$ cat src/rtl/imem_load_ctrl.sv
`default_nettype none
// ============================================================================
// imem_load_ctrl : instruction-memory port arbiter, load sequencer, CPU reset
// Rev 1.0
// ============================================================================
module imem_load_ctrl #(
   parameter int ADDR_W      = 14,
   parameter int FLUSH_CYC   = 4,
   parameter int TIMEOUT_CYC = 1000000
) (
   input  logic              clk,
   input  logic              reset,
   input  logic              pgm_req,
   input  logic              run_req,
   input  logic              upg_wen_i,
   input  logic [14:0]       upg_adr_i,
   input  logic [31:0]       upg_dat_i,
   input  logic              upg_done_i,
   input  logic [ADDR_W-1:0] fetch_addr_i,
   output logic              mem_we,
   output logic [ADDR_W-1:0] mem_addr,
   output logic [31:0]       mem_din,
   output logic              cpu_rst,
   output logic              cpu_inited,
   output logic              loading,
   output logic [ADDR_W:0]   word_cnt,
   output logic              load_err
);

   localparam int FLUSH_W = $clog2(FLUSH_CYC + 1);
   localparam int TMO_W   = $clog2(TIMEOUT_CYC + 1);
   localparam logic [FLUSH_W-1:0] FLUSH_LAST = FLUSH_W'(FLUSH_CYC - 1);
   localparam logic [TMO_W-1:0]   TMO_LAST   = TMO_W'(TIMEOUT_CYC - 1);
   localparam logic [ADDR_W:0]    CNT_MAX    = {1'b1, {ADDR_W{1'b0}}};

   typedef enum logic [1:0] {
      ST_IDLE  = 2'd0,
      ST_LOAD  = 2'd1,
      ST_FLUSH = 2'd2,
      ST_RUN   = 2'd3
   } state_t;

   state_t              state_q, state_d;
   logic                mem_we_q, mem_we_d;
   logic [ADDR_W-1:0]   wr_addr_q, wr_addr_d;
   logic [31:0]         mem_din_q, mem_din_d;
   logic                cpu_rst_q, cpu_rst_d;
   logic                cpu_inited_q, cpu_inited_d;
   logic [ADDR_W:0]     word_cnt_q, word_cnt_d;
   logic                load_err_q, load_err_d;
   logic [FLUSH_W-1:0]  flush_cnt_q, flush_cnt_d;
   logic [TMO_W-1:0]    tmo_cnt_q, tmo_cnt_d;
   logic                wr_ok;

   assign wr_ok = upg_wen_i && !upg_adr_i[14];

   always_comb begin
      state_d     = state_q;
      mem_we_d    = 1'b0;
      wr_addr_d   = wr_addr_q;
      mem_din_d   = mem_din_q;
      word_cnt_d  = word_cnt_q;
      load_err_d  = load_err_q;
      flush_cnt_d = '0;
      tmo_cnt_d   = '0;

      case (state_q)
         ST_IDLE: begin
            if (pgm_req) begin
               state_d    = ST_LOAD;
               word_cnt_d = '0;
               load_err_d = 1'b0;
            end else if (run_req) begin
               state_d = ST_FLUSH;
            end
         end

         ST_LOAD: begin
            if (wr_ok) begin
               mem_we_d  = 1'b1;
               wr_addr_d = upg_adr_i[ADDR_W-1:0];
               mem_din_d = upg_dat_i;
               if (word_cnt_q != CNT_MAX)
                  word_cnt_d = word_cnt_q + 1'b1;
            end else if (upg_wen_i) begin
               load_err_d = 1'b1;
            end

            if (!upg_wen_i)
               tmo_cnt_d = tmo_cnt_q + TMO_W'(1);

            // done wins over timeout; a write in the done cycle is still taken
            if (upg_done_i) begin
               state_d = ST_FLUSH;
            end else if (!upg_wen_i && (tmo_cnt_q == TMO_LAST)) begin
               state_d    = ST_IDLE;
               load_err_d = 1'b1;
            end
         end

         ST_FLUSH: begin
            if (pgm_req) begin
               state_d    = ST_LOAD;
               word_cnt_d = '0;
               load_err_d = 1'b0;
            end else if (flush_cnt_q == FLUSH_LAST) begin
               state_d = ST_RUN;
            end else begin
               flush_cnt_d = flush_cnt_q + FLUSH_W'(1);
            end
         end

         ST_RUN: begin
            if (pgm_req) begin
               state_d    = ST_LOAD;
               word_cnt_d = '0;
               load_err_d = 1'b0;
            end
         end

         default: state_d = ST_IDLE;
      endcase

      cpu_rst_d    = (state_d != ST_RUN);
      cpu_inited_d = (state_d == ST_RUN);
   end

   always_ff @(posedge clk or posedge reset) begin
      if (reset) begin
         state_q      <= ST_IDLE;
         mem_we_q     <= 1'b0;
         wr_addr_q    <= '0;
         mem_din_q    <= '0;
         cpu_rst_q    <= 1'b1;
         cpu_inited_q <= 1'b0;
         word_cnt_q   <= '0;
         load_err_q   <= 1'b0;
         flush_cnt_q  <= '0;
         tmo_cnt_q    <= '0;
      end else begin
         state_q      <= state_d;
         mem_we_q     <= mem_we_d;
         wr_addr_q    <= wr_addr_d;
         mem_din_q    <= mem_din_d;
         cpu_rst_q    <= cpu_rst_d;
         cpu_inited_q <= cpu_inited_d;
         word_cnt_q   <= word_cnt_d;
         load_err_q   <= load_err_d;
         flush_cnt_q  <= flush_cnt_d;
         tmo_cnt_q    <= tmo_cnt_d;
      end
   end

   // Fetch path owns the address whenever no programmer write is in flight
   always_comb begin
      mem_addr = wr_addr_q;
      if (!mem_we_q && ((state_q == ST_FLUSH) || (state_q == ST_RUN)))
         mem_addr = fetch_addr_i;
   end

   assign mem_we     = mem_we_q;
   assign mem_din    = mem_din_q;
   assign cpu_rst    = cpu_rst_q;
   assign cpu_inited = cpu_inited_q;
   assign loading    = (state_q == ST_LOAD);
   assign word_cnt   = word_cnt_q;
   assign load_err   = load_err_q;

endmodule
`default_nettype wire

$ cat config.mk
export PLATFORM = asap7
export DESIGN_NAME = imem_load_ctrl
export DESIGN_NICKNAME = d
export VERILOG_FILES = /design/src/rtl/imem_load_ctrl.sv
export SDC_FILE = /design/constraint.sdc
export NUM_CORES = 1
export LEC_CHECK = 0
export BUFFER_PORTS_ARGS = -buffer_cell BUFx4_ASAP7_75t_R
export CAP_MARGIN = 10
export CORE_MARGIN = 1
export CORE_UTILIZATION = 50
export CORNER = BC
export CTS_CLUSTER_SIZE = 20
export DETAILED_ROUTE_END_ITERATION = 10
export PLACE_DENSITY = 0.8
export RECOVER_POWER = 50
export SYNTH_ARGS = -nofsm -noshare
export SYNTH_HDL_FRONTEND = slang
export SYNTH_SLANG_ARGS = --single-unit
$ cat constraint.sdc
# times in ps, capacitances in fF
create_clock -name clk -period 290 [get_ports clk]
set_input_delay 29 -clock clk [delete_from_list [all_inputs] [get_ports clk]]
set_output_delay 29 -clock clk [all_outputs]
set_load 1 [all_outputs]
==> out/results.ini, run 1 <==
[outcome]
outcome = finished clean

[timing]
hold_violations = 0
drv_slew = 0
skew_ps = 3.40
fin_setup_tns_ps = 0
rsz0062_at_grt = false
max_freq_ghz = 3.76
relSlewSlack = 0.279
finalCritPeriodShare = 0.917
setup_viol = 0
worstMarginPinSlew_ps = 231
min_period_ps = 266

[cts]
cts_setup_buffers = 0
cts_hold_buf = 15
clock_path_buffers = 2
postCtsResizedCells = 0
clock-sinks = 90
root_buffer = BUFx4
cts_tree = built
worstSkewPairLatency_ps = 48
clk_pin_slew_ps = 21
cts_made_buffers = 9
cts_max_level = 3

[critical_path]
cp.arrival_ps = 237
cp-end-kind = primary output
path_max_fanout = 28
cp-start-kind = flip-flop
path_class = flip-flop to primary output
critPathRequiredTime_ps = 261

[power]
vdd_drop_max_mv = 12.1
internal_power_mw = 1.21
power_mw = 1.78
p_clk_frac = 0.163
power_leakage_nw = 43.2
power.density_nw_per_um2 = 20900
p_seq_frac = 0.375
p_sw_mw = 0.566
combinationalPowerShare = 0.463
switching_share = 0.318

[drt]
drt_drc_violations_left = 0
routedWlPerCell_microns = 1.76
drt_iter0_drc = 151
m3RoutedLength_microns = 640
m2Wirelength_microns = 477
routed_wl_microns = 1320
final_antenna_net_count = 0
via_per_inst = 6.31
num_vias = 4737
dr_wl_m4_microns = 136
dr.pass1.iters = 3

[grt]
grt-ovfl-total = 0
globalRouteTotalUtil = 0.0942
first_global_vias = 4573
grt_max_degree = 62
grt_first_pass_wirelength_microns = 2180

[finish]
fin_area_sq_um = 85.1
num-fill-cells = 669
num_antenna_cells = 0
fin_util = 0.684
final_cells = 751
syn_to_final_growth_pct = 34.0
fin_nets = 731
drive_above_1_share = 0.426

[synthesis]
synth-seq-cells = 90
yosysWarnings = 1
avgSynthCellArea_sq_um = 0.147
async_flop_share = 1.00
yosysUniqueCellTypes = 28
synth_cells = 431
synth_area_sq_um = 63.5
synth-seq-area-share = 0.537
synthFlopType = DFFASRHQNx1

[placed_design]
placed_cells = 720
dp_hpwl_microns = 1010
place_congestion = 0.524
portBuffers = 132
dpl_cell_area_sq_um = 82.3

[floorplanning]
dieHeight_microns = 13.3
die_area_sq_um = 176
core_area_sq_um = 124
io_pins = 133
rows = 41
die_w_microns = 13.3
initial_core_util = 0.511

[hold_path]
hold_class = input pin to flip-flop

[flow_run]
cap_violations = 0

## cell usage after synthesis, types with 2 or more instances
library cell   n  area [sq um]
DFFASRHQNx1   90          34.1
INVx1         64          2.80
OA21x2        47          4.80
OR2x2         41          3.59
NAND2x1       27          2.36
AND3x1        22          1.92
AO21x1        18          1.57
NOR2x1        17          1.49
BUFx2         16          1.17
OR3x1         16          1.40
OAI21x1       14          1.63
AND2x2        10         0.875
OA211x2       10          1.17
OR4x1          9         0.919
AND4x1         6         0.612
BUFx3          3         0.262
OR5x1          3         0.350
XOR2x2         3         0.481
AND5x1         2         0.233
AO32x1         2         0.233
AOI21x1        2         0.233
NOR3x1         2         0.321
XNOR2x2        2         0.321
## per-layer routing
metal / up-vias / part of all wire / GRT usage
M1: 1782 / - / -
M2: 2536 / 0.36 / 0.214
M3: 336 / 0.48 / 0.187
M4: 83 / 0.10 / 0.0268
M5: 0 / 0.051 / 0.0373
M6: 0 / 0 / 0
M7: - / 0 / 0
## flip-flops by register name, summed over array words and instances, names as in the netlist
| register | cells |
|---|---|
| state_q | 2 |
| word_cnt | 15 |
| mem_we | 1 |
| wr_addr_q | 14 |
| flush_cnt_q | 3 |
| mem_din | 32 |
| tmo_cnt_q | 20 |
| cpu_inited | 1 |
| load_err | 1 |
| cpu_rst | 1 |
## final timing paths
| path | cells past startpoint | end | from | slack (ps) |
|---|---|---|---|---|
| max in group asynchronous | 3 | mem_din[2] | reset | 134 |
| worst min register to register | 1 | word_cnt[11] | word_cnt[11] | 47 |
| min in group asynchronous | 2 | mem_din[19] | reset | 41 |
| worst min-delay path | 3 | state_q[0] | upg_done_i | 2 |
| worst max-delay path | 5 | mem_addr[3] | state_q[1] | 24 |
| worst max register to register | 5 | word_cnt[10] | word_cnt[1] | 65 |
## critical path, stage by stage (launching register included)
cell,delay (ps)
DFFASRHQNx1,64
INVx3,15
AND2x2,48
NOR2x1,17
AO21x1,18
BUFx4,18
## cell families after synthesis
family                 count (synthesis)  synth area share
AO/OA/AOI/OAI                         95             0.158
XOR/XNOR                               5            0.0126
buffers and inverters                 85            0.0700
flip-flops                            90             0.537
other                                  1          0.000689
AND/OR/NAND/NOR                      155             0.222
## cells in the final DEF, fill, tap and decap left out, types with 14 or more instances in the layout
cell,count
INVx1,64
OAI21x1,14
NOR2x1,17
AND3x1,22
BUFx4,141
BUFx2,17
AO21x1,18
OA21x2,47
DFFASRHQNx1,90
OR2x2,41
OR3x1,16
TIEHIx1,90
NAND2x1,27
## layout make-up
cell class	count	area [sq um]	share of cell area
timing repair buffer	153	15.1	0.178
clock buffer	11	1.33	0.0156
inverter	65	2.87	0.0338
multi-input combinational	255	24.9	0.292
tap	82	2.39	0.0281
sequential	90	34.1	0.401
tie	90	3.94	0.0463
clock inverter	5	0.437	0.00514
## through the flow
step | setup slack [ps] | hold WS, ps
2_1_floorplan | 25.2 | 33.9
3_3_place_gp | 67.8 | 45.6
3_5_place_dp | 63.9 | 46.7
4_1_cts | 24.8 | 1.63
5_1_grt | 12.7 | 0.546
6_report | 24.1 | 1.95
## power groups by stage
stage	combinational [mW]	clock (mW)	sequential, mW
6_report	0.822	0.290	0.666
5_1_grt	0.861	0.306	0.674
4_1_cts	0.827	0.292	0.667
3_3_place_gp	0.811	0	0.676
3_5_place_dp	0.818	0	0.680
2_1_floorplan	0.508	0	0.669
No activity file was read; power rests on OpenSTA's default activity.
==> run 2: changes to the inputs <==
--- a/config.mk
+++ b/config.mk
@@ -14,6 +14,7 @@
 export DETAILED_ROUTE_END_ITERATION = 10
 export PLACE_DENSITY = 0.8
 export RECOVER_POWER = 50
+export SETUP_SLACK_MARGIN = 30.0
 export SYNTH_ARGS = -nofsm -noshare
 export SYNTH_HDL_FRONTEND = slang
 export SYNTH_SLANG_ARGS = --single-unit
==> out/results.ini, run 2 (synthesized netlist as in run 1, its figures left out) <==
[placed_design]
placed_cells = 722
dp_hpwl_microns = 977
place_congestion = 0.526
dpl_cell_area_sq_um = 82.4
portBuffers = 132
dp_slack_ps = 62.2

[finish]
drive_above_1_share = 0.426
final_common_cell = BUFx4
syn_to_final_growth_pct = 34.5
largest_reg_flops = 32
num-fill-cells = 646
fin_nets = 733
final_cell_mix = 141 x BUFx4, 90 x DFFASRHQNx1, 90 x TIEHIx1
fin_area_sq_um = 85.4
final_cells = 753
fin_util = 0.687
num_antenna_cells = 0

[cts]
worstSkewPairLatency_ps = 48
clock-sinks = 90
cts_max_level = 3
cts_made_buffers = 9
clock_path_buffers = 2
root_buffer = BUFx4
cts_tree = built
clk_pin_slew_ps = 20

[timing]
min_period_ps = 255
drv_slew = 0
fin_setup_tns_ps = 0
hold_violations = 0
max_freq_ghz = 3.92
relSlewSlack = 0.415
skew_ps = 3.62
setup_ws_ps = 34.8
worstMarginPinSlew_ps = 187
setup_viol = 0
rsz0062_at_grt = false
finalCritPeriodShare = 0.880
whs_ps = 3.96

[drt]
num_vias = 4745
final_antenna_net_count = 0
drt_iter0_drc = 140
m3RoutedLength_microns = 630
routed_wl_microns = 1320
dr_wl_m4_microns = 150
via_per_inst = 6.30
dr.pass1.iters = 3
routedWlPerCell_microns = 1.75
m2Wirelength_microns = 470
drt_drc_violations_left = 0

[floorplanning]
core_area_sq_um = 124
dieHeight_microns = 13.3
die_area_sq_um = 176
die_w_microns = 13.3
initial_core_util = 0.511
rows = 41
io_pins = 133

[critical_path]
path_class = flip-flop to primary output
cp.arrival_ps = 226
reg2reg_depth = 6
critPathRequiredTime_ps = 261
cp-start-kind = flip-flop
cp-end-kind = primary output
path_max_fanout = 28

[power]
power_leakage_nw = 43.6
power.density_nw_per_um2 = 21100
vdd_drop_max_mv = 13.9
power_mw = 1.80

[grt]
globalRouteTotalUtil = 0.0924
grt_first_pass_wirelength_microns = 2120
grt-ovfl-total = 0
first_global_vias = 4331
grt_max_degree = 43

[hold_path]
hold_depth = 3
hold_class = input pin to flip-flop

[outcome]
outcome = finished clean

[flow_run]
cap_violations = 0

## run 2: path summary, 6_finish.rpt
check / startpoint / to / slack (ps)
max in group asynchronous: reset / word_cnt[8] / 153
hold reg to reg: word_cnt[11] / word_cnt[11] / 46
setup reg to reg: state_q[1] / word_cnt[3] / 45
min in group asynchronous: reset / flush_cnt_q[0] / 32
setup / recovery: state_q[1] / mem_addr[2] / 35
hold / removal: pgm_req / cpu_inited / 4
## run 2: final cells by class
type / instances / area (sq um) / area share
Multi-Input combinational cell: 255 / 24.9 / 0.292
Sequential cell: 90 / 34.1 / 0.400
Tie cell: 90 / 3.94 / 0.0461
Clock buffer: 12 / 1.56 / 0.0183
Clock inverter: 4 / 0.365 / 0.00427
Tap cell: 82 / 2.39 / 0.0280
Timing Repair Buffer: 155 / 15.2 / 0.178
Inverter: 65 / 2.84 / 0.0333
## run 2: per-layer routing
layer	up-vias	share of wire	GRT usage
M7	-	0	0
M6	0	0	0
M5	2	0.048	0.0361
M4	82	0.11	0.0279
M3	351	0.48	0.174
M2	2524	0.36	0.220
M1	1786	-	-
## run 2: repair_timing
item / CTS / global route
setup endpoints to repair: 14 / 0
hold buffers: 14 / 1
gates resized for setup: 1 / 0
endpoints found under the hold margin: 14 / 1
setup buffers: 0 / 0
## run 2: power by group
part | internal [mW] | total, mW | switching, mW
clock network | 0.146 | 0.310 | 0.165
registers | 0.587 | 0.665 | 0.0772
logic | 0.500 | 0.824 | 0.324
## run 2: worst max-delay path, cell delays in order, from the launching register on
cell and delay [ps]:
DFFASRHQNx1 61, INVx1 26, AND2x4 31, NOR2x1 13
AO21x1 17, BUFx4 18
==> run 3: changes to the inputs <==
--- a/config.mk
+++ b/config.mk
@@ -12,6 +12,7 @@
 export CORNER = BC
 export CTS_CLUSTER_SIZE = 20
 export DETAILED_ROUTE_END_ITERATION = 10
+export HOLD_SLACK_MARGIN = 5.0
 export PLACE_DENSITY = 0.8
 export RECOVER_POWER = 50
 export SETUP_SLACK_MARGIN = 30.0
==> out/results.ini, run 3 (synthesized netlist as in run 1, its figures left out) <==
[floorplanning]
die_area_sq_um = 176
core_area_sq_um = 124
initial_core_util = 0.511
io_pins = 133
die_w_microns = 13.3
rows = 41
dieHeight_microns = 13.3

[placed_design]
portBuffers = 132
dp_hpwl_microns = 977
place_congestion = 0.526
dp_slack_ps = 62.2

[timing]
drv_slew = 0
skew_ps = 3.67
hold_violations = 0
relSlewSlack = 0.415
rsz0062_at_grt = false
fin_setup_tns_ps = 0
max_freq_ghz = 3.91
setup_ws_ps = 34.2
setup_viol = 0
min_period_ps = 256
finalCritPeriodShare = 0.882
worstMarginPinSlew_ps = 187

[drt]
routedWlPerCell_microns = 1.74
dr_wl_m4_microns = 152
m3RoutedLength_microns = 631
dr.pass1.iters = 3
num_vias = 4727
routed_wl_microns = 1310
drt_iter0_drc = 164
drt_drc_violations_left = 0
m2Wirelength_microns = 468
final_antenna_net_count = 0
via_per_inst = 6.27

[grt]
globalRouteTotalUtil = 0.0924
grt-ovfl-total = 0
grt_first_pass_wirelength_microns = 2120
first_global_vias = 4331
grt_max_degree = 43

[finish]
final_common_cell = BUFx4
num-fill-cells = 645
largest_reg_flops = 32
num_antenna_cells = 0
final_cell_mix = 141 x BUFx4, 90 x DFFASRHQNx1, 90 x TIEHIx1
drive_above_1_share = 0.427
fin_nets = 734
syn_to_final_growth_pct = 34.6

[hold_path]
hold_class = input pin to flip-flop
hold_start = upg_dat_i[1]
hold_depth = 3
whs_endpoint = mem_din[1]

[cts]
cts_max_level = 3
clock-sinks = 90
root_buffer = BUFx4
worstSkewPairLatency_ps = 48
cts_setup_buffers = 0
cts_tree = built
clock_path_buffers = 2
cts_made_buffers = 9
clk_pin_slew_ps = 20

[critical_path]
cp-start-kind = flip-flop
rrSetupSlack_ps = 44
critPathRequiredTime_ps = 261
cp.arrival_ps = 227
reg2reg_to = word_cnt[3]
path_class = flip-flop to primary output
reg2reg_depth = 6
path_max_fanout = 28
cp-end-kind = primary output
r2r_start = state_q[1]

[power]
vdd_drop_max_mv = 13.9
power.density_nw_per_um2 = 21000
power_leakage_nw = 43.6
power_mw = 1.80

[outcome]
outcome = finished clean

[flow_run]
cap_violations = 0

## run 3: cell count changes in the layout (fill, tap and decap cells not counted)
cell / change
BUFx2: +1
## run 3: worst max-delay path: stages, from the launching register on
cell,delay [ps]
DFFASRHQNx1,61
INVx1,26
AND2x4,31
NOR2x1,13
AO21x1,17
BUFx4,18
## run 3: how the worst max path moves through the flow
stage / startpoint / end / slack, ps / cells after the start
global placement: state_q[1] / word_cnt[4] / 66 / 6
CTS: state_q[1] / mem_addr[12] / 47 / 5
global route: state_q[1] / mem_addr[0] / 27 / 5
finish: state_q[1] / mem_addr[2] / 34 / 5
floorplan: tmo_cnt_q[0] / tmo_cnt_q[15] / 82 / 5
detailed placement: state_q[1] / word_cnt[4] / 62 / 6
## run 3: what timing repair did
| action | CTS | global route |
|---|---|---|
| hold endpoints to repair | 17 | 0 |
| resized for setup | 1 | 0 |
| hold buffers | 16 | 0 |
| setup endpoints to repair | 14 | 0 |
## run 3: layout make-up
cell class	count	area, sq um	share of cell area
clock inverters	4	0.365	0.00426
flip-flops and latches	90	34.1	0.399
repair buffers	156	15.3	0.179
tie cells	90	3.94	0.0461
well taps	82	2.39	0.0280
clock buffers	12	1.56	0.0183
inverters	65	2.84	0.0333
multi-input cells	255	24.9	0.292
## run 3: through the flow
step	area [sq um]	utilization	hold slack (ps)	cells
after global routing	85.5	0.687	5.39	754
after detailed placement	82.4	0.663	46.6	722
final	85.5	0.687	9.33	754
after floorplan	67.4	-	33.9	520
after global placement	82.4	0.663	45.9	722
after CTS	85.6	0.688	5.18	754
## run 3: where the power goes
group          internal (mW)  total [mW]  switching [mW]
clock network          0.146       0.310           0.164
registers              0.587       0.665          0.0773
logic                  0.500       0.824           0.324
## run 3: metal layers
metal,vias up,part of all wire,track usage
M7,-,0,0
M6,0,0,0
M5,0,0.047,0.0361
M4,76,0.12,0.0279
M3,343,0.48,0.174
M2,2520,0.36,0.220
M1,1788,-,-
